===== config.mk =====
export PLATFORM = asap7
export DESIGN_NAME = rpn_display_flat
export DESIGN_NICKNAME = d
export VERILOG_FILES = /design/src/rtl/rpn_display_if.sv /design/src/rtl/rpn_display.sv /design/src/flat_wrapper.sv
export SDC_FILE = /design/constraint.sdc
export NUM_CORES = 1
export LEC_CHECK = 0
export ABC_AREA = 1
export BUFFER_PORTS_ARGS = -buffer_cell BUFx2_ASAP7_75t_R
export CORE_MARGIN = 1
export CORE_UTILIZATION = 58
export CORNER = TC
export DETAILED_ROUTE_END_ITERATION = 10
export PLACE_DENSITY = 0.87
export SLEW_MARGIN = 25
export SYNTH_ARGS = -nofsm -noshare
export SYNTH_HDL_FRONTEND = slang
export SYNTH_SLANG_ARGS = --single-unit

===== constraint.sdc =====
# times in ps, capacitances in fF
create_clock -name CLOCK_50 -period 406 [get_ports CLOCK_50]
set_clock_uncertainty 10 [all_clocks]
set_input_delay 101.5 -clock CLOCK_50 [delete_from_list [all_inputs] [get_ports CLOCK_50]]
set_output_delay 101.5 -clock CLOCK_50 [all_outputs]
set_load 2 [all_outputs]

===== src/rtl/rpn_display_if.sv =====
`default_nettype none
// ============================================================================
//  Module      : rpn_display_if
//  Description : Bundle between the calculator core and the RPN result
//                display. The master side issues single-cycle load requests
//                (value, signed_mode, err) and observes busy/done plus the
//                six active-low seven-segment patterns.
//                  load        - single-cycle request to display value
//                  value[7:0]  - stack-top byte
//                  signed_mode - show value as two's complement
//                  err         - show error text instead of a number
//                  busy        - conversion in progress
//                  done        - one-cycle pulse when HEX outputs update
//                  HEX0..HEX5  - active-low segments, bit0=a .. bit6=g
//  Revision    : 1.0 - initial release
// ============================================================================
interface rpn_display_if;
    logic       load;
    logic [7:0] value;
    logic       signed_mode;
    logic       err;
    logic       busy;
    logic       done;
    logic [6:0] HEX0;
    logic [6:0] HEX1;
    logic [6:0] HEX2;
    logic [6:0] HEX3;
    logic [6:0] HEX4;
    logic [6:0] HEX5;

    modport master (
        output load, value, signed_mode, err,
        input  busy, done, HEX0, HEX1, HEX2, HEX3, HEX4, HEX5
    );

    modport slave (
        input  load, value, signed_mode, err,
        output busy, done, HEX0, HEX1, HEX2, HEX3, HEX4, HEX5
    );
endinterface
`default_nettype wire


===== src/rtl/rpn_display.sv =====
`default_nettype none
// ============================================================================
//  Module      : rpn_display
//  Description : Converts an 8-bit calculator result to decimal with a
//                sequential shift-add-3 (double dabble) converter, one bit
//                per cycle, and drives six active-low seven-segment digits.
//                Supports unsigned / two's complement display, an error
//                banner ("Err"), optional leading-zero blanking and a
//                one-deep pending request slot for loads arriving while busy.
//  Ports       : CLOCK_50 - system clock, rising edge
//                KEY1     - asynchronous active-low reset
//                bus      - rpn_display_if.slave (load/value/signed_mode/err
//                           in; busy/done/HEX0..HEX5 out)
//  Revision    : 1.0 - initial release
// ============================================================================
module rpn_display #(
    parameter int BLANK_LZ = 1
) (
    input  wire logic    CLOCK_50,
    input  wire logic    KEY1,
    rpn_display_if.slave bus
);

    typedef enum logic [1:0] {
        IDLE = 2'd0,
        CONV = 2'd1,
        SHOW = 2'd2
    } state_t;

    localparam logic       c_blank_lz  = (BLANK_LZ != 0);
    localparam logic [6:0] c_seg_blank = 7'h7F;
    localparam logic [6:0] c_seg_minus = 7'h3F;
    localparam logic [6:0] c_seg_e     = 7'h06;
    localparam logic [6:0] c_seg_r     = 7'h2F;
    localparam logic [6:0] c_seg_zero  = 7'h40;
    localparam logic [2:0] c_last_iter = 3'd7;

    function automatic logic [6:0] seg7(input logic [3:0] d);
        logic [6:0] s;
        case (d)
            4'd0:    s = 7'h40;
            4'd1:    s = 7'h79;
            4'd2:    s = 7'h24;
            4'd3:    s = 7'h30;
            4'd4:    s = 7'h19;
            4'd5:    s = 7'h12;
            4'd6:    s = 7'h02;
            4'd7:    s = 7'h78;
            4'd8:    s = 7'h00;
            4'd9:    s = 7'h10;
            default: s = 7'h7F;
        endcase
        return s;
    endfunction

    // ------------------------------------------------------------------
    // State and datapath registers
    // ------------------------------------------------------------------
    state_t      r_state;
    state_t      w_state_next;
    logic [2:0]  r_cnt;
    logic [19:0] r_shift;          // {hundreds, tens, ones, magnitude}
    logic        r_neg;
    logic        r_err;
    logic        r_pend_valid;
    logic [7:0]  r_pend_value;
    logic        r_pend_signed;
    logic        r_pend_err;
    logic [6:0]  r_hex0;
    logic [6:0]  r_hex1;
    logic [6:0]  r_hex2;
    logic [6:0]  r_hex3;
    logic        r_done;

    logic        w_start;
    logic [7:0]  w_src_value;
    logic        w_src_signed;
    logic        w_src_err;
    logic        w_src_neg;
    logic [7:0]  w_mag;
    logic [11:0] w_bcd_adj;
    logic [19:0] w_shift_next;
    logic [3:0]  w_ones;
    logic [3:0]  w_tens;
    logic [3:0]  w_hund;
    logic        w_blank_hund;
    logic        w_blank_tens;
    logic [6:0]  w_hex0_next;
    logic [6:0]  w_hex1_next;
    logic [6:0]  w_hex2_next;
    logic [6:0]  w_hex3_next;

    // ------------------------------------------------------------------
    // Next-state logic. A new conversion starts either from IDLE on a
    // load, or straight out of SHOW when a request is waiting. A load
    // seen during SHOW is the newest request, so it wins over the slot.
    // ------------------------------------------------------------------
    always_comb begin
        w_state_next = r_state;
        w_start      = 1'b0;
        w_src_value  = bus.value;
        w_src_signed = bus.signed_mode;
        w_src_err    = bus.err;
        case (r_state)
            IDLE: begin
                if (bus.load) begin
                    w_start      = 1'b1;
                    w_state_next = CONV;
                end
            end
            CONV: begin
                if (r_cnt == c_last_iter) begin
                    w_state_next = SHOW;
                end
            end
            SHOW: begin
                if (bus.load) begin
                    w_start      = 1'b1;
                    w_state_next = CONV;
                end else if (r_pend_valid) begin
                    w_start      = 1'b1;
                    w_src_value  = r_pend_value;
                    w_src_signed = r_pend_signed;
                    w_src_err    = r_pend_err;
                    w_state_next = CONV;
                end else begin
                    w_state_next = IDLE;
                end
            end
            default: begin
                w_state_next = IDLE;
            end
        endcase
    end

    always_ff @(posedge CLOCK_50 or negedge KEY1) begin
        if (!KEY1) begin
            r_state <= IDLE;
        end else begin
            r_state <= w_state_next;
        end
    end

    // Magnitude: negative signed values are converted as their absolute
    // value in 8 bits, so 0x80 yields 128.
    assign w_src_neg = w_src_signed & w_src_value[7];
    assign w_mag     = w_src_neg ? (~w_src_value + 8'd1) : w_src_value;

    // Add 3 to every BCD nibble >= 5 before the shift, so the nibble
    // carries correctly into the next decade after doubling.
    for (genvar i = 0; i < 3; i++) begin : g_add3
        logic [3:0] w_nib;
        assign w_nib                = r_shift[8 + 4*i +: 4];
        assign w_bcd_adj[4*i +: 4]  = (w_nib >= 4'd5) ? (w_nib + 4'd3) : w_nib;
    end

    assign w_shift_next = {w_bcd_adj[10:0], r_shift[7:0], 1'b0};

    // ------------------------------------------------------------------
    // Display encoding from the finished BCD value
    // ------------------------------------------------------------------
    assign w_ones       = r_shift[11:8];
    assign w_tens       = r_shift[15:12];
    assign w_hund       = r_shift[19:16];
    assign w_blank_hund = c_blank_lz && (w_hund == 4'd0);
    assign w_blank_tens = w_blank_hund && (w_tens == 4'd0);

    always_comb begin
        w_hex0_next = seg7(w_ones);
        w_hex1_next = w_blank_tens ? c_seg_blank : seg7(w_tens);
        w_hex2_next = w_blank_hund ? c_seg_blank : seg7(w_hund);
        w_hex3_next = r_neg ? c_seg_minus : c_seg_blank;
        if (r_err) begin
            w_hex2_next = c_seg_e;
            w_hex1_next = c_seg_r;
            w_hex0_next = c_seg_r;
            w_hex3_next = c_seg_blank;
        end
    end

    // ------------------------------------------------------------------
    // Datapath, pending slot and display registers. The display registers
    // and done are written on the edge that closes the SHOW cycle; done
    // therefore marks exactly the cycle in which the new pattern appears.
    // ------------------------------------------------------------------
    always_ff @(posedge CLOCK_50 or negedge KEY1) begin
        if (!KEY1) begin
            r_cnt         <= 3'd0;
            r_shift       <= 20'd0;
            r_neg         <= 1'b0;
            r_err         <= 1'b0;
            r_pend_valid  <= 1'b0;
            r_pend_value  <= 8'd0;
            r_pend_signed <= 1'b0;
            r_pend_err    <= 1'b0;
            r_hex0        <= c_seg_zero;
            r_hex1        <= c_seg_blank;
            r_hex2        <= c_seg_blank;
            r_hex3        <= c_seg_blank;
            r_done        <= 1'b0;
        end else begin
            r_done <= (r_state == SHOW);

            if (w_start) begin
                r_shift <= {12'd0, w_mag};
                r_cnt   <= 3'd0;
                r_neg   <= w_src_neg & ~w_src_err;
                r_err   <= w_src_err;
            end else if (r_state == CONV) begin
                r_shift <= w_shift_next;
                r_cnt   <= r_cnt + 3'd1;
            end

            // Only the newest request survives while a conversion runs;
            // leaving SHOW always consumes whatever was waiting.
            if ((r_state == CONV) && bus.load) begin
                r_pend_valid  <= 1'b1;
                r_pend_value  <= bus.value;
                r_pend_signed <= bus.signed_mode;
                r_pend_err    <= bus.err;
            end else if (r_state == SHOW) begin
                r_pend_valid  <= 1'b0;
            end

            if (r_state == SHOW) begin
                r_hex0 <= w_hex0_next;
                r_hex1 <= w_hex1_next;
                r_hex2 <= w_hex2_next;
                r_hex3 <= w_hex3_next;
            end
        end
    end

    assign bus.busy = (r_state != IDLE);
    assign bus.done = r_done;
    assign bus.HEX0 = r_hex0;
    assign bus.HEX1 = r_hex1;
    assign bus.HEX2 = r_hex2;
    assign bus.HEX3 = r_hex3;
    assign bus.HEX4 = c_seg_blank;
    assign bus.HEX5 = c_seg_blank;

endmodule
`default_nettype wire


===== src/flat_wrapper.sv =====
// flat-port wrapper written by rule: the top's interface ports become plain ports
module rpn_display_flat 
#(
    parameter int BLANK_LZ = 1
)
  (CLOCK_50, KEY1, bus_load, bus_value, bus_signed_mode, bus_err, bus_busy, bus_done, bus_HEX0, bus_HEX1, bus_HEX2, bus_HEX3, bus_HEX4, bus_HEX5);
  rpn_display_if bus_i ();
  input  wire logic CLOCK_50;
  input  wire logic KEY1;
  input wire logic [$bits(bus_i.load)-1:0] bus_load;
  input wire logic [$bits(bus_i.value)-1:0] bus_value;
  input wire logic [$bits(bus_i.signed_mode)-1:0] bus_signed_mode;
  input wire logic [$bits(bus_i.err)-1:0] bus_err;
  output wire logic [$bits(bus_i.busy)-1:0] bus_busy;
  output wire logic [$bits(bus_i.done)-1:0] bus_done;
  output wire logic [$bits(bus_i.HEX0)-1:0] bus_HEX0;
  output wire logic [$bits(bus_i.HEX1)-1:0] bus_HEX1;
  output wire logic [$bits(bus_i.HEX2)-1:0] bus_HEX2;
  output wire logic [$bits(bus_i.HEX3)-1:0] bus_HEX3;
  output wire logic [$bits(bus_i.HEX4)-1:0] bus_HEX4;
  output wire logic [$bits(bus_i.HEX5)-1:0] bus_HEX5;
  assign bus_i.load = bus_load;
  assign bus_i.value = bus_value;
  assign bus_i.signed_mode = bus_signed_mode;
  assign bus_i.err = bus_err;
  assign bus_busy = bus_i.busy;
  assign bus_done = bus_i.done;
  assign bus_HEX0 = bus_i.HEX0;
  assign bus_HEX1 = bus_i.HEX1;
  assign bus_HEX2 = bus_i.HEX2;
  assign bus_HEX3 = bus_i.HEX3;
  assign bus_HEX4 = bus_i.HEX4;
  assign bus_HEX5 = bus_i.HEX5;
  rpn_display #(.BLANK_LZ(BLANK_LZ)) u_core (.CLOCK_50(CLOCK_50), .KEY1(KEY1), .bus(bus_i));
endmodule

===== asap7_excerpts/config.mk =====
# Some lines of asap7/config.mk
# The design's config.mk overrides what is set with ?=.
export DONT_USE_CELLS          = *x1p*_ASAP7* *xp*_ASAP7*
export DONT_USE_CELLS          += SDF* ICG*
export PLACE_DENSITY ?= 0.60
export MIN_ROUTING_LAYER       ?= M2
export MIN_CLK_ROUTING_LAYER   ?= M4
export MAX_ROUTING_LAYER       ?= M7

===== asap7_excerpts/tech.lef =====
# Some lines of asap7/lef/asap7_tech_1x_201209.lef
LAYER M2
  TYPE ROUTING ;
  DIRECTION HORIZONTAL ;
  WIDTH 0.018 ;
  PITCH 0.045 0.036 ;
END M2
LAYER M3
  TYPE ROUTING ;
  DIRECTION VERTICAL ;
  PITCH 0.036 ;
  WIDTH 0.018 ;
END M3
LAYER M4
  TYPE ROUTING ;
  DIRECTION HORIZONTAL ;
  PITCH 0.048 ;
  WIDTH 0.024 ;
END M4
LAYER M5
  TYPE ROUTING ;
  DIRECTION VERTICAL ;
  PITCH 0.048 ;
  WIDTH 0.024 ;
END M5
LAYER M6
  TYPE ROUTING ;
  DIRECTION HORIZONTAL ;
  PITCH 0.064 ;
  WIDTH 0.032 ;
END M6
LAYER M7
  TYPE ROUTING ;
  DIRECTION VERTICAL ;
  PITCH 0.064 ;
  WIDTH 0.032 ;
  TYPE ROUTING ;
  DIRECTION VERTICAL ;
END M7
# Some lines of asap7/lef/asap7sc7p5t_28_R_1x_220121a.lef
SITE asap7sc7p5t
  CLASS CORE ;
  SIZE 0.054 BY 0.270 ;
END asap7sc7p5t

===== asap7_excerpts/setRC.tcl =====
# Some lines of asap7/setRC.tcl
# Resistance in kohm and capacitance in fF, per um of wire. Final timing uses extracted values instead.
set_layer_rc -layer M2 -resistance 4.62311E-02 -capacitance 1.84542E-01
set_layer_rc -layer M3 -resistance 3.63251E-02 -capacitance 1.53955E-01
set_layer_rc -layer M4 -resistance 2.03083E-02 -capacitance 1.89434E-01
set_layer_rc -layer M5 -resistance 1.93005E-02 -capacitance 1.71593E-01
set_layer_rc -layer M6 -resistance 1.18619E-02 -capacitance 1.76146E-01
set_layer_rc -layer M7 -resistance 1.25311E-02 -capacitance 1.47030E-01
set_wire_rc -signal -resistance 3.23151E-02 -capacitance 1.73323E-01
set_wire_rc -clock -resistance 5.13971E-02 -capacitance 1.44549E-01

===== asap7_excerpts/cells.lib =====
/* Excerpt of the cell library that the flow read, with its values unchanged. Cells: for some kinds
   of gate, the type with the most instances after synthesis of the first run. It also covers part
   of the worst setup path after layout of the first run. Some of that path's arcs have their delay
   table, with only the index points near the path's slews and loads. All files have the units and
   conditions of the first. Everything else is left out. */
/* asap7/lib/NLDM/asap7sc7p5t_INVBUF_RVT_TT_nldm_220122.lib.gz */
library (asap7sc7p5t_INVBUF_RVT_TT_nldm_211120) {
  delay_model : table_lookup;
  capacitive_load_unit (1,ff);
  leakage_power_unit : "1pW";
  time_unit : "1ps";
  voltage_unit : "1V";
  input_threshold_pct_fall : 50;
  input_threshold_pct_rise : 50;
  nom_temperature : 25;
  nom_voltage : 0.7;
  output_threshold_pct_fall : 50;
  output_threshold_pct_rise : 50;
  slew_lower_threshold_pct_fall : 10;
  slew_lower_threshold_pct_rise : 10;
  slew_upper_threshold_pct_fall : 90;
  slew_upper_threshold_pct_rise : 90;
  operating_conditions (PVT_0P7V_25C) {
    process : 1;
    temperature : 25;
    voltage : 0.7;
  }
  lu_table_template (delay_template_7x7_x1) {
    variable_1 : input_net_transition;
    variable_2 : total_output_net_capacitance;
  }
  cell (BUFx2_ASAP7_75t_R) {
    area : 0.0729;
    leakage_power () {
      value : 136.426;
    }
    pin (Y) {
      direction : output;
      function : "A";
      max_capacitance : 92.16;
    }
    pin (A) {
      direction : input;
      capacitance : 0.534279;
      rise_capacitance : 0.534279;
      fall_capacitance : 0.53423;
    }
  }
  cell (BUFx3_ASAP7_75t_R) {
    area : 0.08748;
    pin (Y) {
      direction : output;
      function : "A";
      max_capacitance : 92.16;
      timing () {
        related_pin : "A";
        timing_sense : positive_unate;
        timing_type : combinational;
        cell_rise (delay_template_7x7_x1) {
          index_1 ("20, 40, 80, 160");
          index_2 ("11.52, 23.04");
          values ( \
            "34.7612, 50.1283", \
            "40.228, 55.5787", \
            "47.4627, 62.842", \
            "57.2867, 72.6131" \
          );
        }
      }
    }
    pin (A) {
      direction : input;
      capacitance : 0.62959;
      rise_capacitance : 0.62959;
      fall_capacitance : 0.629566;
    }
  }
  cell (INVx1_ASAP7_75t_R) {
    area : 0.04374;
    leakage_power () {
      value : 51.1588;
    }
    pin (Y) {
      direction : output;
      function : "!A";
      max_capacitance : 46.08;
    }
    pin (A) {
      direction : input;
      capacitance : 0.619928;
      rise_capacitance : 0.619928;
      fall_capacitance : 0.619647;
    }
  }
  cell (INVx4_ASAP7_75t_R) {
    area : 0.08748;
    pin (Y) {
      direction : output;
      function : "!A";
      max_capacitance : 184.32;
      timing () {
        related_pin : "A";
        timing_sense : negative_unate;
        timing_type : combinational;
        cell_fall (delay_template_7x7_x1) {
          index_1 ("80, 160");
          index_2 ("2.88, 5.76, 11.52");
          values ( \
            "16.5167, 23.0462, 32.7445", \
            "21.3209, 30.2569, 43.6063" \
          );
        }
      }
    }
    pin (A) {
      direction : input;
      capacitance : 2.33645;
      rise_capacitance : 2.3361;
      fall_capacitance : 2.33645;
    }
  }
}
/* asap7/lib/NLDM/asap7sc7p5t_SEQ_RVT_TT_nldm_220123.lib */
library (asap7sc7p5t_SEQ_RVT_TT_nldm_220123) {
  lu_table_template (delay_template_7x7) {
    variable_1 : input_net_transition;
    variable_2 : total_output_net_capacitance;
  }
  cell (DFFASRHQNx1_ASAP7_75t_R) {
    area : 0.37908;
    leakage_power () {
      value : 288.555;
    }
    pin (QN) {
      direction : output;
      function : "IQN";
      max_capacitance : 46.08;
      timing () {
        related_pin : "CLK";
        timing_sense : non_unate;
        timing_type : rising_edge;
        cell_rise (delay_template_7x7) {
          index_1 ("20, 40");
          index_2 ("5.76, 11.52");
          values ( \
            "84.197, 108.496", \
            "89.7751, 114.05" \
          );
        }
      }
    }
    pin (CLK) {
      direction : input;
      capacitance : 0.462899;
      rise_capacitance : 0.462899;
      fall_capacitance : 0.461096;
    }
    pin (D) {
      direction : input;
      capacitance : 0.561679;
      rise_capacitance : 0.561679;
      fall_capacitance : 0.558755;
    }
    pin (RESETN) {
      direction : input;
      capacitance : 0.73979;
      rise_capacitance : 0.73979;
      fall_capacitance : 0.737324;
    }
    pin (SETN) {
      direction : input;
      capacitance : 1.07945;
      rise_capacitance : 1.07724;
      fall_capacitance : 1.07945;
    }
    ff (IQN,IQNN) {
      clear : "!SETN";
      clocked_on : "CLK";
      next_state : "!D";
      preset : "!RESETN";
    }
  }
}
/* asap7/lib/NLDM/asap7sc7p5t_SIMPLE_RVT_TT_nldm_211120.lib.gz */
library (asap7sc7p5t_SIMPLE_RVT_TT_nldm_211120) {
  lu_table_template (delay_template_7x7_x1) {
    variable_1 : input_net_transition;
    variable_2 : total_output_net_capacitance;
  }
  cell (NAND2x2_ASAP7_75t_R) {
    area : 0.1458;
    pin (Y) {
      direction : output;
      function : "(!A) + (!B)";
      max_capacitance : 92.16;
      timing () {
        related_pin : "B";
        timing_sense : negative_unate;
        timing_type : combinational;
        cell_rise (delay_template_7x7_x1) {
          index_1 ("20, 40");
          index_2 ("5.76, 11.52");
          values ( \
            "22.8014, 34.3481", \
            "30.0821, 42.0118" \
          );
        }
      }
    }
    pin (A) {
      direction : input;
      capacitance : 1.92205;
      rise_capacitance : 1.92205;
      fall_capacitance : 1.84754;
    }
    pin (B) {
      direction : input;
      capacitance : 2.03952;
      rise_capacitance : 2.03814;
      fall_capacitance : 2.03952;
    }
  }
  cell (NOR2x1_ASAP7_75t_R) {
    area : 0.08748;
    leakage_power () {
      value : 82.0628;
    }
    pin (Y) {
      direction : output;
      function : "(!A * !B)";
      max_capacitance : 46.08;
    }
    pin (A) {
      direction : input;
      capacitance : 1.00136;
      rise_capacitance : 0.963743;
      fall_capacitance : 1.00136;
    }
    pin (B) {
      direction : input;
      capacitance : 1.01718;
      rise_capacitance : 1.01718;
      fall_capacitance : 1.01471;
    }
  }
}

---- Yosys cells after proc, flatten, opt, wreduce, memory -nomap -nowiden ----
Memory sizes are Yosys's and may differ from the RTL's.
Cells that the tools add are included.
cells by class
  bitwise logic cells ..................... 4
  add/sub/neg operators ................... 5
  multiplexer cells ....................... 35
  equality and inequality tests ........... 5
  order comparisons ....................... 3
  reduce and logical (&&, ||, !) cells .... 9
operator list
  kind                                                    number
  2-to-1 mux 7 bit                                        7
  2-to-1 mux 20 bit                                       2
  2-to-1 mux 8 bit                                        4
  >= comparator 4 x 3 -> 1 bit (second input constant)    3
  2-to-1 mux 1 bit                                        12
  2-to-1 mux 3 bit                                        3
  adder 4 x 2 -> 4 bit (second input constant)            2
  adder 8 x 1 -> 8 bit (second input constant)            1
  zero test 4 bit                                         2
  2-to-1 mux 4 bit                                        2
  NOT 8 bit                                               1
  2-to-1 mux 2 bit                                        3
  one-hot mux 2 bit (3 select lines)                      1
  nonzero test 2 bit                                      3
  adder 3 x 1 -> 3 bit (second input constant)            1
  adder 3 x 2 -> 3 bit (second input constant)            1
  equality test 3 bit (second input constant)             1
  bitwise AND 1 bit                                       2
  equality test 2 x 1 -> 1 bit (second input constant)    1
  equality test 2 bit (second input constant)             1
  logical AND 1 bit                                       2
  zero test 2 bit                                         1
  inequality test 2 x 1 -> 1 bit (second input constant)  1
  inequality test 2 bit (second input constant)           1
  3 further kinds                                         3
word-level totals
  register bits ........................... 67
  input bits .............................. 13
  ROM bits ................................ 336
  memories ................................ 3
memories
  memory            depth  bits a word  rd ports  clocked after memory_dff  write ports  line               text
  (name not given)  16     7            1         0                         0            rpn_display.sv:40  case (d)
  (name not given)  16     7            1         0                         0            rpn_display.sv:40
  (name not given)  16     7            1         0                         0            rpn_display.sv:40

---- Longest topological paths before layout ----
Gate-level depths: netlist of the first run.
  word-level depth ........................ 7
  mapped depth ............................ 11

---- Least setup slack after synthesis of the first run ----
No wires, ideal clock.
  path type ............................... input-to-reg
  from .................................... in bus_load
  to ...................................... reg u_core.r_shift[2]
  path slack .............................. 81.6 ps
  stages .................................. 9
  required time ........................... 369.2 ps
  path buffers ............................ 0
  library setup time ...................... 26.8 ps
  arrival time ............................ 287.6 ps
  cells stage by stage .................... NOR2x2 > INVx6 > NOR2x2 > NOR2x2 > AOI21x1 > NAND2x2 > NOR2x1 > XOR2x2 > OAI21x1
on the way
  word-level cells in the longest chain between the ends .. 6
  elaborated cells on any way between the ends .. 13
  classes of those cells .................. add/sub: 1; mux: 9; bitwise: 2; reduce/logical: 1
ends and longest elaborated chain
  element                 line                text
  start: declaration      flat_wrapper.sv:10  input wire logic [$bits(bus_i.load)-1:0] bus_load;
  2-to-1 mux 8 bit        rpn_display.sv:117  if (bus.load) begin
  2-to-1 mux 8 bit        rpn_display.sv:104  case (r_state)
  NOT 8 bit               rpn_display.sv:147  assign w_mag = w_src_neg ? (~w_src_value + 8'd1) : w_src_value;
  adder 8 x 1 -> 8 bit    rpn_display.sv:147
  2-to-1 mux 8 bit        rpn_display.sv:147
  2-to-1 mux 20 bit       rpn_display.sv:204  if (w_start) begin
  end signal: assignment  rpn_display.sv:205  r_shift <= {12'd0, w_mag};
  end signal: assignment  rpn_display.sv:210  r_shift <= w_shift_next;
  end: declaration        rpn_display.sv:62   logic [19:0] r_shift;
Several ways; a longest one is shown, not always the timed one.
A chain may end at the register's enable or synchronous reset.

---- Final worst setup path of the first run ----
  from .................................... reg u_core.r_state[1]
  to ...................................... reg u_core.r_hex2[2], in the netlist u_core.bus.HEX2[2]
on the way
  word-level cells in the longest chain between the ends .. 1
ends and longest elaborated chain
  element                   line                text
  start: declaration        rpn_display.sv:59   state_t r_state;
  start signal: assignment  rpn_display.sv:140  r_state <= w_state_next;
  equality test 2 bit       rpn_display.sv:225  if (r_state == SHOW) begin
  end signal: assignment    rpn_display.sv:198  r_hex2 <= c_seg_blank;
  end signal: assignment    rpn_display.sv:228  r_hex2 <= w_hex2_next;
  end: declaration          rpn_display.sv:71   logic [6:0] r_hex2;
No other way between the ends.

---- Cells and area after synthesis of the first run, for the excerpt's cell types ----
cells by type
  library cell                   number  area (sq um)
  DFFASRHQNx1                    61      23.124
  INVx1                          59      2.581
  NOR2x1                         44      3.849
  BUFx2                          33      2.406
  NAND2x2                        6       0.875
  INVx4                          1       0.087
  types not in the excerpt (28)  187     20.325
  all cells                      391     53.246

---- Cell delays on the worst setup path of the routed design of the first run ----
Extracted parasitics: loads include the wires, and delays are computed at the effective capacitance, not at the whole load.
start of the path
  path type ............................... reg-to-reg
  launch clock arrival .................... 61.7 ps
arcs
  library cell  arc        edges         input wire delay (ps)  input slew (ps)  fanout  load (fF)  cell delay (ps)
  DFFASRHQNx1   CLK -> QN  rise -> rise  0.0                    30.9             7       8.21       97.1
  INVx4         A -> Y     rise -> fall  1.2                    86.9             3       3.79       18.9
  NAND2x2       B -> Y     fall -> rise  0.3                    23.5             7       8.49       29.2
  BUFx3         A -> Y     rise -> rise  0.2                    55.7             23      20.55      50.2
  NOR2x1        B -> Y     rise -> fall  8.3                    75.1             9       5.71       46.7
  INVx1         A -> Y     fall -> rise  0.3                    55.1             3       3.14       33.3
  OR3x1         A -> Y     rise -> rise  0.3                    40.4             1       0.65       21.4
  OA21x2        B -> Y     rise -> rise  0.0                    9.7              1       0.69       20.9
at the end point
  arrival time ............................ 390.0 ps
  required time ........................... 439.5 ps
  path slack .............................. 49.5 ps

==> impl_metrics.env, run 1 <==
export IMPL_rows=35
export IMPL_die_w_um=11.6
export IMPL_r2r_slack_ps=49
export IMPL_leakage_nw=36.8
export IMPL_dr_pass1_iters=3
export IMPL_drt_iter0_markers=74
export IMPL_cts_resized=0
export IMPL_overflow=0
export IMPL_rsz0062_at_grt="no"
export IMPL_cts_root_buf="BUFx2"
export IMPL_avgSynthCellArea_um2=0.136
export IMPL_place_area_um2=59.1
export IMPL_core_um2=89.8
export IMPL_nNetsFinal=500
export IMPL_path_class="reg2reg"
export IMPL_layout_drive_gt1_share=0.236
export IMPL_slew_headroom=0.338
export IMPL_postSynthCellCount=391
export IMPL_yosysTopAreaCellShare=0.434
export IMPL_final_antenna_net_count=0
export IMPL_antenna_cells=0
export IMPL_area_growth_pct=14.1
export IMPL_cp_start_kind="flop"
export IMPL_vias_per_cell=6.35
export IMPL_synth_seq_cells=61
export IMPL_drc_errors=0
export IMPL_power_per_cell_area_nw_per_um2=16000
export IMPL_final_common_cell="TIEHIx1"
export IMPL_die_area_um2=134
export IMPL_io_pin_count=57
export IMPL_cts_setup_buffers=0
export IMPL_arrival_ps=390
export IMPL_vias=3567
export IMPL_finalHoldViolations=0
export IMPL_cp_slowest_stage_delay_ps=97
export IMPL_clk_latency_ps=63
export IMPL_tightestPinTransition_ps=212
export IMPL_fillerInstances=490
export IMPL_fp_dieH_um=11.6
export IMPL_postCtsHoldBufs=0
export IMPL_fin_crit_sh=0.878
export IMPL_min_path_type="reg2reg"
export IMPL_async_flop_share=1.00
export IMPL_htreeDepth=3
export IMPL_end_kind="flop"
export IMPL_place_congestion=0.549
export IMPL_syn_cell_area_um2=53.2
export IMPL_path_cells="INVx4 > NAND2x2 > BUFx3 > NOR2x1 > INVx1 > OR3x1 > OA21x2"
export IMPL_clockBufferDepth=2
export IMPL_clock_sinks=61
export IMPL_p_total_mw=0.970
export IMPL_grt_start_max_net_pins=38
export IMPL_grt_usage=0.0858
export IMPL_final_min_clock_period_ps=357
export IMPL_wl_per_cell_um=1.57
export IMPL_layout_common_cells="TIEHIx1 (81), DFFASRHQNx1 (61), INVx1 (59), BUFx2 (46), NOR2x1 (44)"
export IMPL_setup_tns_ps=0
export IMPL_cts_inserted_buffers=9
export IMPL_seqCellArea_um2=23.1
export IMPL_grt_pass1_vias=3408
export IMPL_netlist_top_cell_by_area="DFFASRHQNx1"
export IMPL_fmax_mhz=2810
export IMPL_required_ps=439
export IMPL_initial_core_util=0.593
export IMPL_cp_slowest_cell="DFFASRHQNx1"
export IMPL_wl_um=880
export IMPL_path_clk_slew_ps=31
export IMPL_hpwl_um=684
export IMPL_drv_cap=0
export IMPL_yosysSeqAreaShare=0.434
export IMPL_cts_tree="done"
export IMPL_ir_drop_uv=4750
export IMPL_fin_util=0.676
export IMPL_fin_area_um2=60.7
export IMPL_crit_fanout=23
export IMPL_drv_slew=0
export IMPL_multi_input_area_um2=24.4
export IMPL_setup_violations=0
export IMPL_synth_cell_type_count=34
export IMPL_io_buffers=36
export IMPL_grt_pass1_wl_um=1530
export IMPL_synth_ff_type="DFFASRHQNx1"
export IMPL_yosys_warnings=1
export IMPL_outcome="finished, final reports clean"
export IMPL_synth_area_top_cells="DFFASRHQNx1 (43%), NOR2x1 (7.2%), AO21x1 (5.3%), INVx1 (4.8%), BUFx2 (4.5%)"
==> final timing paths <==
check                                     end         startpoint  depth (start not counted)
setup / recovery           u_core.bus.HEX2[2]  u_core.r_state[1]                          7
hold / removal              u_core.r_shift[8]  u_core.r_shift[7]                          1
setup reg to reg           u_core.bus.HEX2[2]  u_core.r_state[1]                          7
hold reg to reg             u_core.r_shift[8]  u_core.r_shift[7]                          1
max in group asynchronous  u_core.bus.HEX3[6]               KEY1                          1
min in group asynchronous  u_core.bus.HEX0[0]               KEY1                          1
==> state kept, by name (all words and copies together) (netlist names) <==
| name | cells |
|---|---|
| u_core.bus.HEX2 | 7 |
| u_core.bus.HEX1 | 7 |
| u_core.bus.done | 1 |
| u_core.r_shift | 20 |
| u_core.r_cnt | 3 |
| u_core.r_pend_value | 8 |
| u_core.r_err | 1 |
| u_core.bus.HEX3 | 1 |
| u_core.r_pend_valid | 1 |
| u_core.bus.HEX0 | 7 |
| u_core.r_neg | 1 |
| u_core.r_pend_signed | 1 |
| u_core.r_pend_err | 1 |
| u_core.r_state | 2 |
==> critical path, delay by kind of cell, from the launching register on <==
family / cells / cell delay [ps]
buffers and inverters: 3 / 102
AO/OA/AOI/OAI: 1 / 21
AND/OR/NAND/NOR: 3 / 97
flip-flops: 1 / 97
==> through the flow <==
stage / setup slack [ps] / hold slack [ps] / cells
final: 49.5 / 40.2 / 562
after global routing: 37.8 / 39.3 / 562
after CTS: 51.8 / 40.4 / 562
after detailed placement: 41.7 / 47.1 / 546
after global placement: 47.8 / 46.4 / 546
after floorplan: 81.6 / 44.0 / 471
==> Yosys cell counts (7+ instances only) <==
| cell | number |
|---|---|
| AOI21x1 | 10 |
| OR3x1 | 13 |
| INVx1 | 59 |
| AO32x1 | 11 |
| NAND2x1 | 16 |
| OAI21x1 | 18 |
| OA21x2 | 11 |
| DFFASRHQNx1 | 61 |
| AND2x2 | 13 |
| AOI22x1 | 7 |
| AO21x1 | 32 |
| AND3x1 | 8 |
| OA22x2 | 7 |
| NOR2x1 | 44 |
| BUFx2 | 33 |
==> layer usage <==
layer	vias to the layer above	wire length, um	part of all wire	GRT usage
M1	1378	-	-	-
M2	1959	307	0.35	0.178
M3	195	462	0.53	0.184
M4	35	73	0.083	0.0241
M5	0	37	0.042	0.0333
M6	0	0	0	0
M7	-	0	0	0
==> logic make-up (layout without fill, tap and decap cells) <==
| kind of cell | after synthesis | in the layout | synth area share |
|---|---|---|---|
| xor gates and xnor gates | 7 | 7 | 0.0211 |
| AOI/OAI and AO/OA | 111 | 111 | 0.235 |
| buffers and inverters | 99 | 120 | 0.107 |
| and+or+nand+nor | 112 | 112 | 0.202 |
| other | 1 | 81 | 0.000821 |
| DFF | 61 | 61 | 0.434 |
==> area by class of cell <==
class | instances | share of cell area
tie | 81 | 0.0583
sequential | 61 | 0.381
timing repair buffer | 40 | 0.0499
inverter | 64 | 0.0492
multi-input combinational | 230 | 0.402
clock inverter | 2 | 0.00264
tap | 70 | 0.0336
clock buffer | 14 | 0.0240
==> where the power goes <==
group          internal (mW)  switching (mW)
sequential             0.282          0.0806
clock                 0.0614          0.0637
combinational          0.229           0.253
Note: power is estimated with default switching activity, not from simulation.
==> inputs of run 2 (changes only) <==
--- a/config.mk
+++ b/config.mk
@@ -8,10 +8,10 @@
 export ABC_AREA = 1
 export BUFFER_PORTS_ARGS = -buffer_cell BUFx2_ASAP7_75t_R
 export CORE_MARGIN = 1
-export CORE_UTILIZATION = 58
+export CORE_UTILIZATION = 57
 export CORNER = TC
 export DETAILED_ROUTE_END_ITERATION = 10
-export PLACE_DENSITY = 0.87
+export PLACE_DENSITY = 0.86
 export SLEW_MARGIN = 25
 export SYNTH_ARGS = -nofsm -noshare
 export SYNTH_HDL_FRONTEND = slang
==> run 2 against run 1 <==
Against the previous run:
- via count down 1.3%
- combinational power about the same
- critical endpoint unchanged
- die area up 1.5%
==> impl_metrics.env, run 2 (same netlist as run 1, synthesis figures left out) <==
export IMPL_outcome="finished, final reports clean"
export IMPL_setup_tns_ps=0
export IMPL_fin_util=0.668
export IMPL_vias=3520
export IMPL_wl_um=881
export IMPL_fp_dieH_um=11.7
export IMPL_tightestPinTransition_ps=178
export IMPL_crit_buf_inv=3
export IMPL_switching_share=0.408
export IMPL_required_ps=440
export IMPL_hpwl_um=684
export IMPL_clock_sinks=61
export IMPL_die_w_um=11.7
export IMPL_min_path_type="reg2reg"
export IMPL_p_seq_frac=0.373
export IMPL_overflow=0
export IMPL_initial_core_util=0.586
export IMPL_fin_area_um2=60.7
export IMPL_layout_common_cells="TIEHIx1 (81), DFFASRHQNx1 (61), INVx1 (59), BUFx2 (46), NOR2x1 (44)"
export IMPL_fin_crit_sh=0.880
export IMPL_io_buffers=36
export IMPL_end_kind="flop"
export IMPL_drv_slew=0
export IMPL_slew_headroom=0.444
export IMPL_path_delay_family="buffers and inverters"
export IMPL_cp_depth=7
export IMPL_nNetsFinal=500
export IMPL_cts_inserted_buffers=9
export IMPL_rsz0062_at_grt="no"
export IMPL_clk_latency_ps=62
export IMPL_drt_iter0_markers=107
export IMPL_drc_errors=0
export IMPL_cts_resized=0
export IMPL_rows=35
export IMPL_area_growth_pct=14.0
export IMPL_ir_drop_uv=4940
export IMPL_grt_usage=0.0832
export IMPL_cts_tree="done"
export IMPL_largest_register_ffs=20
export IMPL_place_congestion=0.552
export IMPL_htreeDepth=3
export IMPL_power_per_cell_area_nw_per_um2=16000
export IMPL_core_um2=90.8
export IMPL_grt_pass1_wl_um=1490
export IMPL_reg2reg_to="u_core.bus.HEX2[2]"
export IMPL_whs_path_depth=1
export IMPL_fmax_mhz=2800
export IMPL_final_min_clock_period_ps=357
export IMPL_clockPowerShare=0.130
export IMPL_wl_per_cell_um=1.57
export IMPL_cts_setup_buffers=0
export IMPL_die_area_um2=136
export IMPL_path_clk_slew_ps=32
export IMPL_dp_worst_setup_slack_ps=41.0
export IMPL_cp_start_kind="flop"
export IMPL_r2r_slack_ps=49
export IMPL_p_total_mw=0.971
export IMPL_top_regs="u_core.r_shift (20), u_core.r_pend_value (8)"
export IMPL_cp_slowest_cell="DFFASRHQNx1"
export IMPL_place_area_um2=59.1
export IMPL_rr_startpoint="u_core.r_state[1]"
export IMPL_final_common_cell="TIEHIx1"
export IMPL_path_cells="INVx4 > NAND2x2 > BUFx3 > NOR2x1 > INVx1 > OR3x1 > OA21x2"
export IMPL_io_pin_count=57
export IMPL_dr_pass1_iters=4
export IMPL_path_class="reg2reg"
export IMPL_leakage_nw=36.7
export IMPL_grt_pass1_vias=3363
export IMPL_clockBufferDepth=2
export IMPL_postCtsHoldBufs=0
export IMPL_timing_final_ws_setup_ps=48.9
export IMPL_cp_slowest_stage_delay_ps=98
export IMPL_drv_cap=0
export IMPL_pwr_share_comb=0.496
export IMPL_layout_drive_gt1_share=0.236
export IMPL_reg2regPathDepth=7
export IMPL_finalHoldViolations=0
export IMPL_arrival_ps=391
export IMPL_intPower_mw=0.575
export IMPL_final_antenna_net_count=0
export IMPL_crit_end="u_core.bus.HEX2[2]"
export IMPL_grt_start_max_net_pins=39
export IMPL_vias_per_cell=6.26
export IMPL_crit_fanout=23
export IMPL_p_sw_mw=0.396
export IMPL_setup_violations=0
export IMPL_crit_start="u_core.r_state[1]"
export IMPL_antenna_cells=0
export IMPL_cts_root_buf="BUFx2"
export IMPL_largest_register="u_core.r_shift"
==> run 2: through the flow <==
| step | std cells | hold slack (ps) |
|---|---|---|
| floorplan | 471 | 44.0 |
| global placement | 546 | 46.5 |
| detailed placement | 546 | 46.9 |
| CTS | 562 | 39.5 |
| global route | 562 | 38.9 |
| finish | 562 | 40.1 |
==> run 2: area by class of cell <==
cell class / instances / area (um^2)
fill: 506 / 30.1
multi-input combinational: 230 / 24.4
sequential: 61 / 23.1
tie: 81 / 3.54
inverter: 64 / 2.99
timing repair buffer: 40 / 2.97
tap: 70 / 2.04
clock buffer: 14 / 1.49
clock inverter: 2 / 0.146
==> run 2: layer usage <==
layer	part of all wire	up-vias	track usage	routed length [um]
M7	0	-	0	0
M6	0	0	0	0
M5	0.037	0	0.0294	33
M4	0.093	37	0.0263	82
M3	0.53	185	0.177	463
M2	0.34	1920	0.174	302
M1	-	1378	-	-
==> run 2: worst min-delay path by stage <==
stage	startpoint	to	slack, ps
after floorplan	u_core.r_shift[0]	u_core.r_shift[0]	44
after global placement	u_core.r_shift[7]	u_core.r_shift[8]	46
after detailed placement	u_core.bus.HEX1[3]	u_core.bus.HEX1[3]	47
after CTS	u_core.r_shift[7]	u_core.r_shift[8]	40
after global routing	u_core.r_shift[7]	u_core.r_shift[8]	39
final	u_core.r_shift[7]	u_core.r_shift[8]	40
==> run 2: power groups by stage <==
stage | combinational (mW) | sequential (mW) | clock [mW]
2_1_floorplan | 0.437 | 0.342 | 0
3_3_place_gp | 0.473 | 0.366 | 0
3_5_place_dp | 0.481 | 0.368 | 0
4_1_cts | 0.483 | 0.362 | 0.128
5_1_grt | 0.507 | 0.368 | 0.133
6_report | 0.482 | 0.362 | 0.127
==> run 2: worst reg2reg max path, delay by kind of cell (launching register included) <==
family                 cells  stage delay [ps]
DFF                        1               98
and+or+nand+nor            3              107
buffers and inverters      3              105
AOI/OAI and AO/OA          1               21
==> inputs of run 3 (changes only) <==
--- a/config.mk
+++ b/config.mk
@@ -8,10 +8,10 @@
 export ABC_AREA = 1
 export BUFFER_PORTS_ARGS = -buffer_cell BUFx2_ASAP7_75t_R
 export CORE_MARGIN = 1
-export CORE_UTILIZATION = 57
+export CORE_UTILIZATION = 55
 export CORNER = TC
 export DETAILED_ROUTE_END_ITERATION = 10
-export PLACE_DENSITY = 0.86
+export PLACE_DENSITY = 0.83
 export SLEW_MARGIN = 25
 export SYNTH_ARGS = -nofsm -noshare
 export SYNTH_HDL_FRONTEND = slang
==> run 3 against run 2 <==
Against the previous run:
- global-route usage fell by 0.35 points
- highest routed layer unchanged
- largest cell class unchanged
- routed wire length fell by 1.0%
- hold slack got worse by 0.69 ps
- first-iteration DRC count fell by 19%
- clock power barely moved
- non-clock buffer count did not move
- combinational power barely moved
- fmax rose by 1.2%
- via count rose by 0.43%
==> impl_metrics.env, run 3 (same netlist as run 1, synthesis figures left out) <==
export IMPL_setup_violations=0
export IMPL_overflow=0
export IMPL_path_clk_slew_ps=32
export IMPL_fillerInstances=488
export IMPL_clockBufferDepth=2
export IMPL_rows=36
export IMPL_initial_core_util=0.560
export IMPL_ir_drop_uv=5090
export IMPL_drv_cap=0
export IMPL_grt_pass1_vias=3349
export IMPL_area_growth_pct=14.2
export IMPL_finalHoldViolations=0
export IMPL_clock_sinks=61
export IMPL_outcome="finished, final reports clean"
export IMPL_vias_per_cell=6.27
export IMPL_postCtsHoldBufs=0
export IMPL_cts_resized=0
export IMPL_place_inst=548
export IMPL_intPower_mw=0.575
export IMPL_final_common_cell="TIEHIx1"
export IMPL_layout_drive_gt1_share=0.236
export IMPL_wl_per_cell_um=1.55
export IMPL_fmax_mhz=2830
export IMPL_min_path_type="reg2reg"
export IMPL_die_w_um=11.8
export IMPL_tightestPinTransition_ps=179
export IMPL_dp_worst_setup_slack_ps=40.2
export IMPL_antenna_cells=0
export IMPL_cts_setup_buffers=0
export IMPL_p_sw_mw=0.394
export IMPL_core_um2=95.0
export IMPL_end_kind="flop"
export IMPL_vias=3535
export IMPL_crit_start="u_core.r_state[1]"
export IMPL_final_cells=564
export IMPL_wl_um=872
export IMPL_grt_pass1_wl_um=1480
export IMPL_cts_tree="done"
export IMPL_cp_start_kind="flop"
export IMPL_place_congestion=0.564
export IMPL_cp_slowest_cell="DFFASRHQNx1"
export IMPL_path_cells="INVx4 > NAND2x2 > BUFx3 > NOR2x1 > INVx1 > OR3x1 > OA21x2"
export IMPL_clk_latency_ps=62
export IMPL_switching_share=0.407
export IMPL_arrival_ps=389
export IMPL_fin_crit_sh=0.869
export IMPL_dr_pass1_iters=4
export IMPL_grt_start_max_net_pins=34
export IMPL_crit_fanout=23
export IMPL_cts_inserted_buffers=9
export IMPL_die_area_um2=140
export IMPL_top_regs="u_core.r_shift (20), u_core.r_pend_value (8)"
export IMPL_drc_errors=0
export IMPL_hpwl_um=687
export IMPL_io_pin_count=57
export IMPL_clockPowerShare=0.131
export IMPL_min_from="u_core.r_shift[7]"
export IMPL_leakage_nw=36.8
export IMPL_drt_iter0_markers=87
export IMPL_final_antenna_net_count=0
export IMPL_io_buffers=36
export IMPL_cts_root_buf="BUFx2"
export IMPL_crit_buf_inv=3
export IMPL_required_ps=442
export IMPL_final_min_clock_period_ps=353
export IMPL_setup_tns_ps=0
export IMPL_rsz0062_at_grt="no"
export IMPL_grt_usage=0.0797
export IMPL_largest_register_ffs=20
export IMPL_cp_slowest_stage_delay_ps=96
export IMPL_slew_headroom=0.440
export IMPL_path_class="reg2reg"
export IMPL_htreeDepth=3
export IMPL_power_per_cell_area_nw_per_um2=15900
export IMPL_rr_startpoint="u_core.r_state[1]"
export IMPL_p_seq_frac=0.373
export IMPL_path_delay_family="buffers and inverters"
export IMPL_layout_common_cells="TIEHIx1 (81), DFFASRHQNx1 (61), INVx1 (59), BUFx2 (46), NOR2x1 (44)"
export IMPL_pwr_share_comb=0.496
export IMPL_fp_dieH_um=11.8
export IMPL_largest_register="u_core.r_shift"
export IMPL_timing_final_ws_setup_ps=53.1
export IMPL_nNetsFinal=500
export IMPL_drv_slew=0
run 3: cell count changes in the layout (fill, tap and decap cells not counted):
cell,change
BUFx3,-1
BUFx6f,+1
run 3: area by class of cell:
type,count,area (um^2),area share
clock inverter,2,0.146,0.00240
clock buffer,14,1.49,0.0245
tie,81,3.54,0.0583
timing repair buffer,40,3.03,0.0499
multi-input combinational,230,24.4,0.401
inverter,64,2.99,0.0491
sequential,61,23.1,0.380
tap,72,2.10,0.0345
run 3: power by group through the flow:
stage / combinational (mW) / sequential, mW / clock (mW)
floorplan: 0.437 / 0.342 / 0
global placement: 0.474 / 0.366 / 0
detailed placement: 0.481 / 0.368 / 0
CTS: 0.483 / 0.362 / 0.128
global route: 0.508 / 0.368 / 0.133
finish: 0.481 / 0.362 / 0.127
run 3: final timing paths:
path | endpoint | slack (ps) | depth (start not counted)
worst max-delay path | u_core.bus.HEX2[2] | 53 | 7
worst min-delay path | u_core.r_shift[8] | 39 | 1
worst max register to register | u_core.bus.HEX2[2] | 53 | 7
worst min register to register | u_core.r_shift[8] | 39 | 1
max in group asynchronous | u_core.r_state[0] | 228 | 2
min in group asynchronous | u_core.bus.HEX0[4] | 60 | 1
run 3: through the flow:
step	utilization	hold WS, ps	instance area (um^2)	power, mW
2_1_floorplan	-	44.0	56.7	0.779
3_3_place_gp	0.623	46.5	59.2	0.840
3_5_place_dp	0.623	47.5	59.2	0.849
4_1_cts	0.640	40.1	60.8	0.974
5_1_grt	0.640	40.4	60.8	1.01
6_report	0.640	39.4	60.8	0.969
run 3: worst register-to-register path: stages, from the launching register on:
cell and delay, ps:
DFFASRHQNx1 96, INVx4 20, NAND2x2 30, BUFx3 52, NOR2x1 56, INVx1 34, OR3x1 22, OA21x2 21
run 3: metal layers:
metal	part of all wire	global-route usage	wire length, um
M7	0	0	0
M5	0.040	0.0286	35
M3	0.51	0.169	448
M4	0.10	0.0230	91
M2	0.34	0.169	296
M6	0	0	0
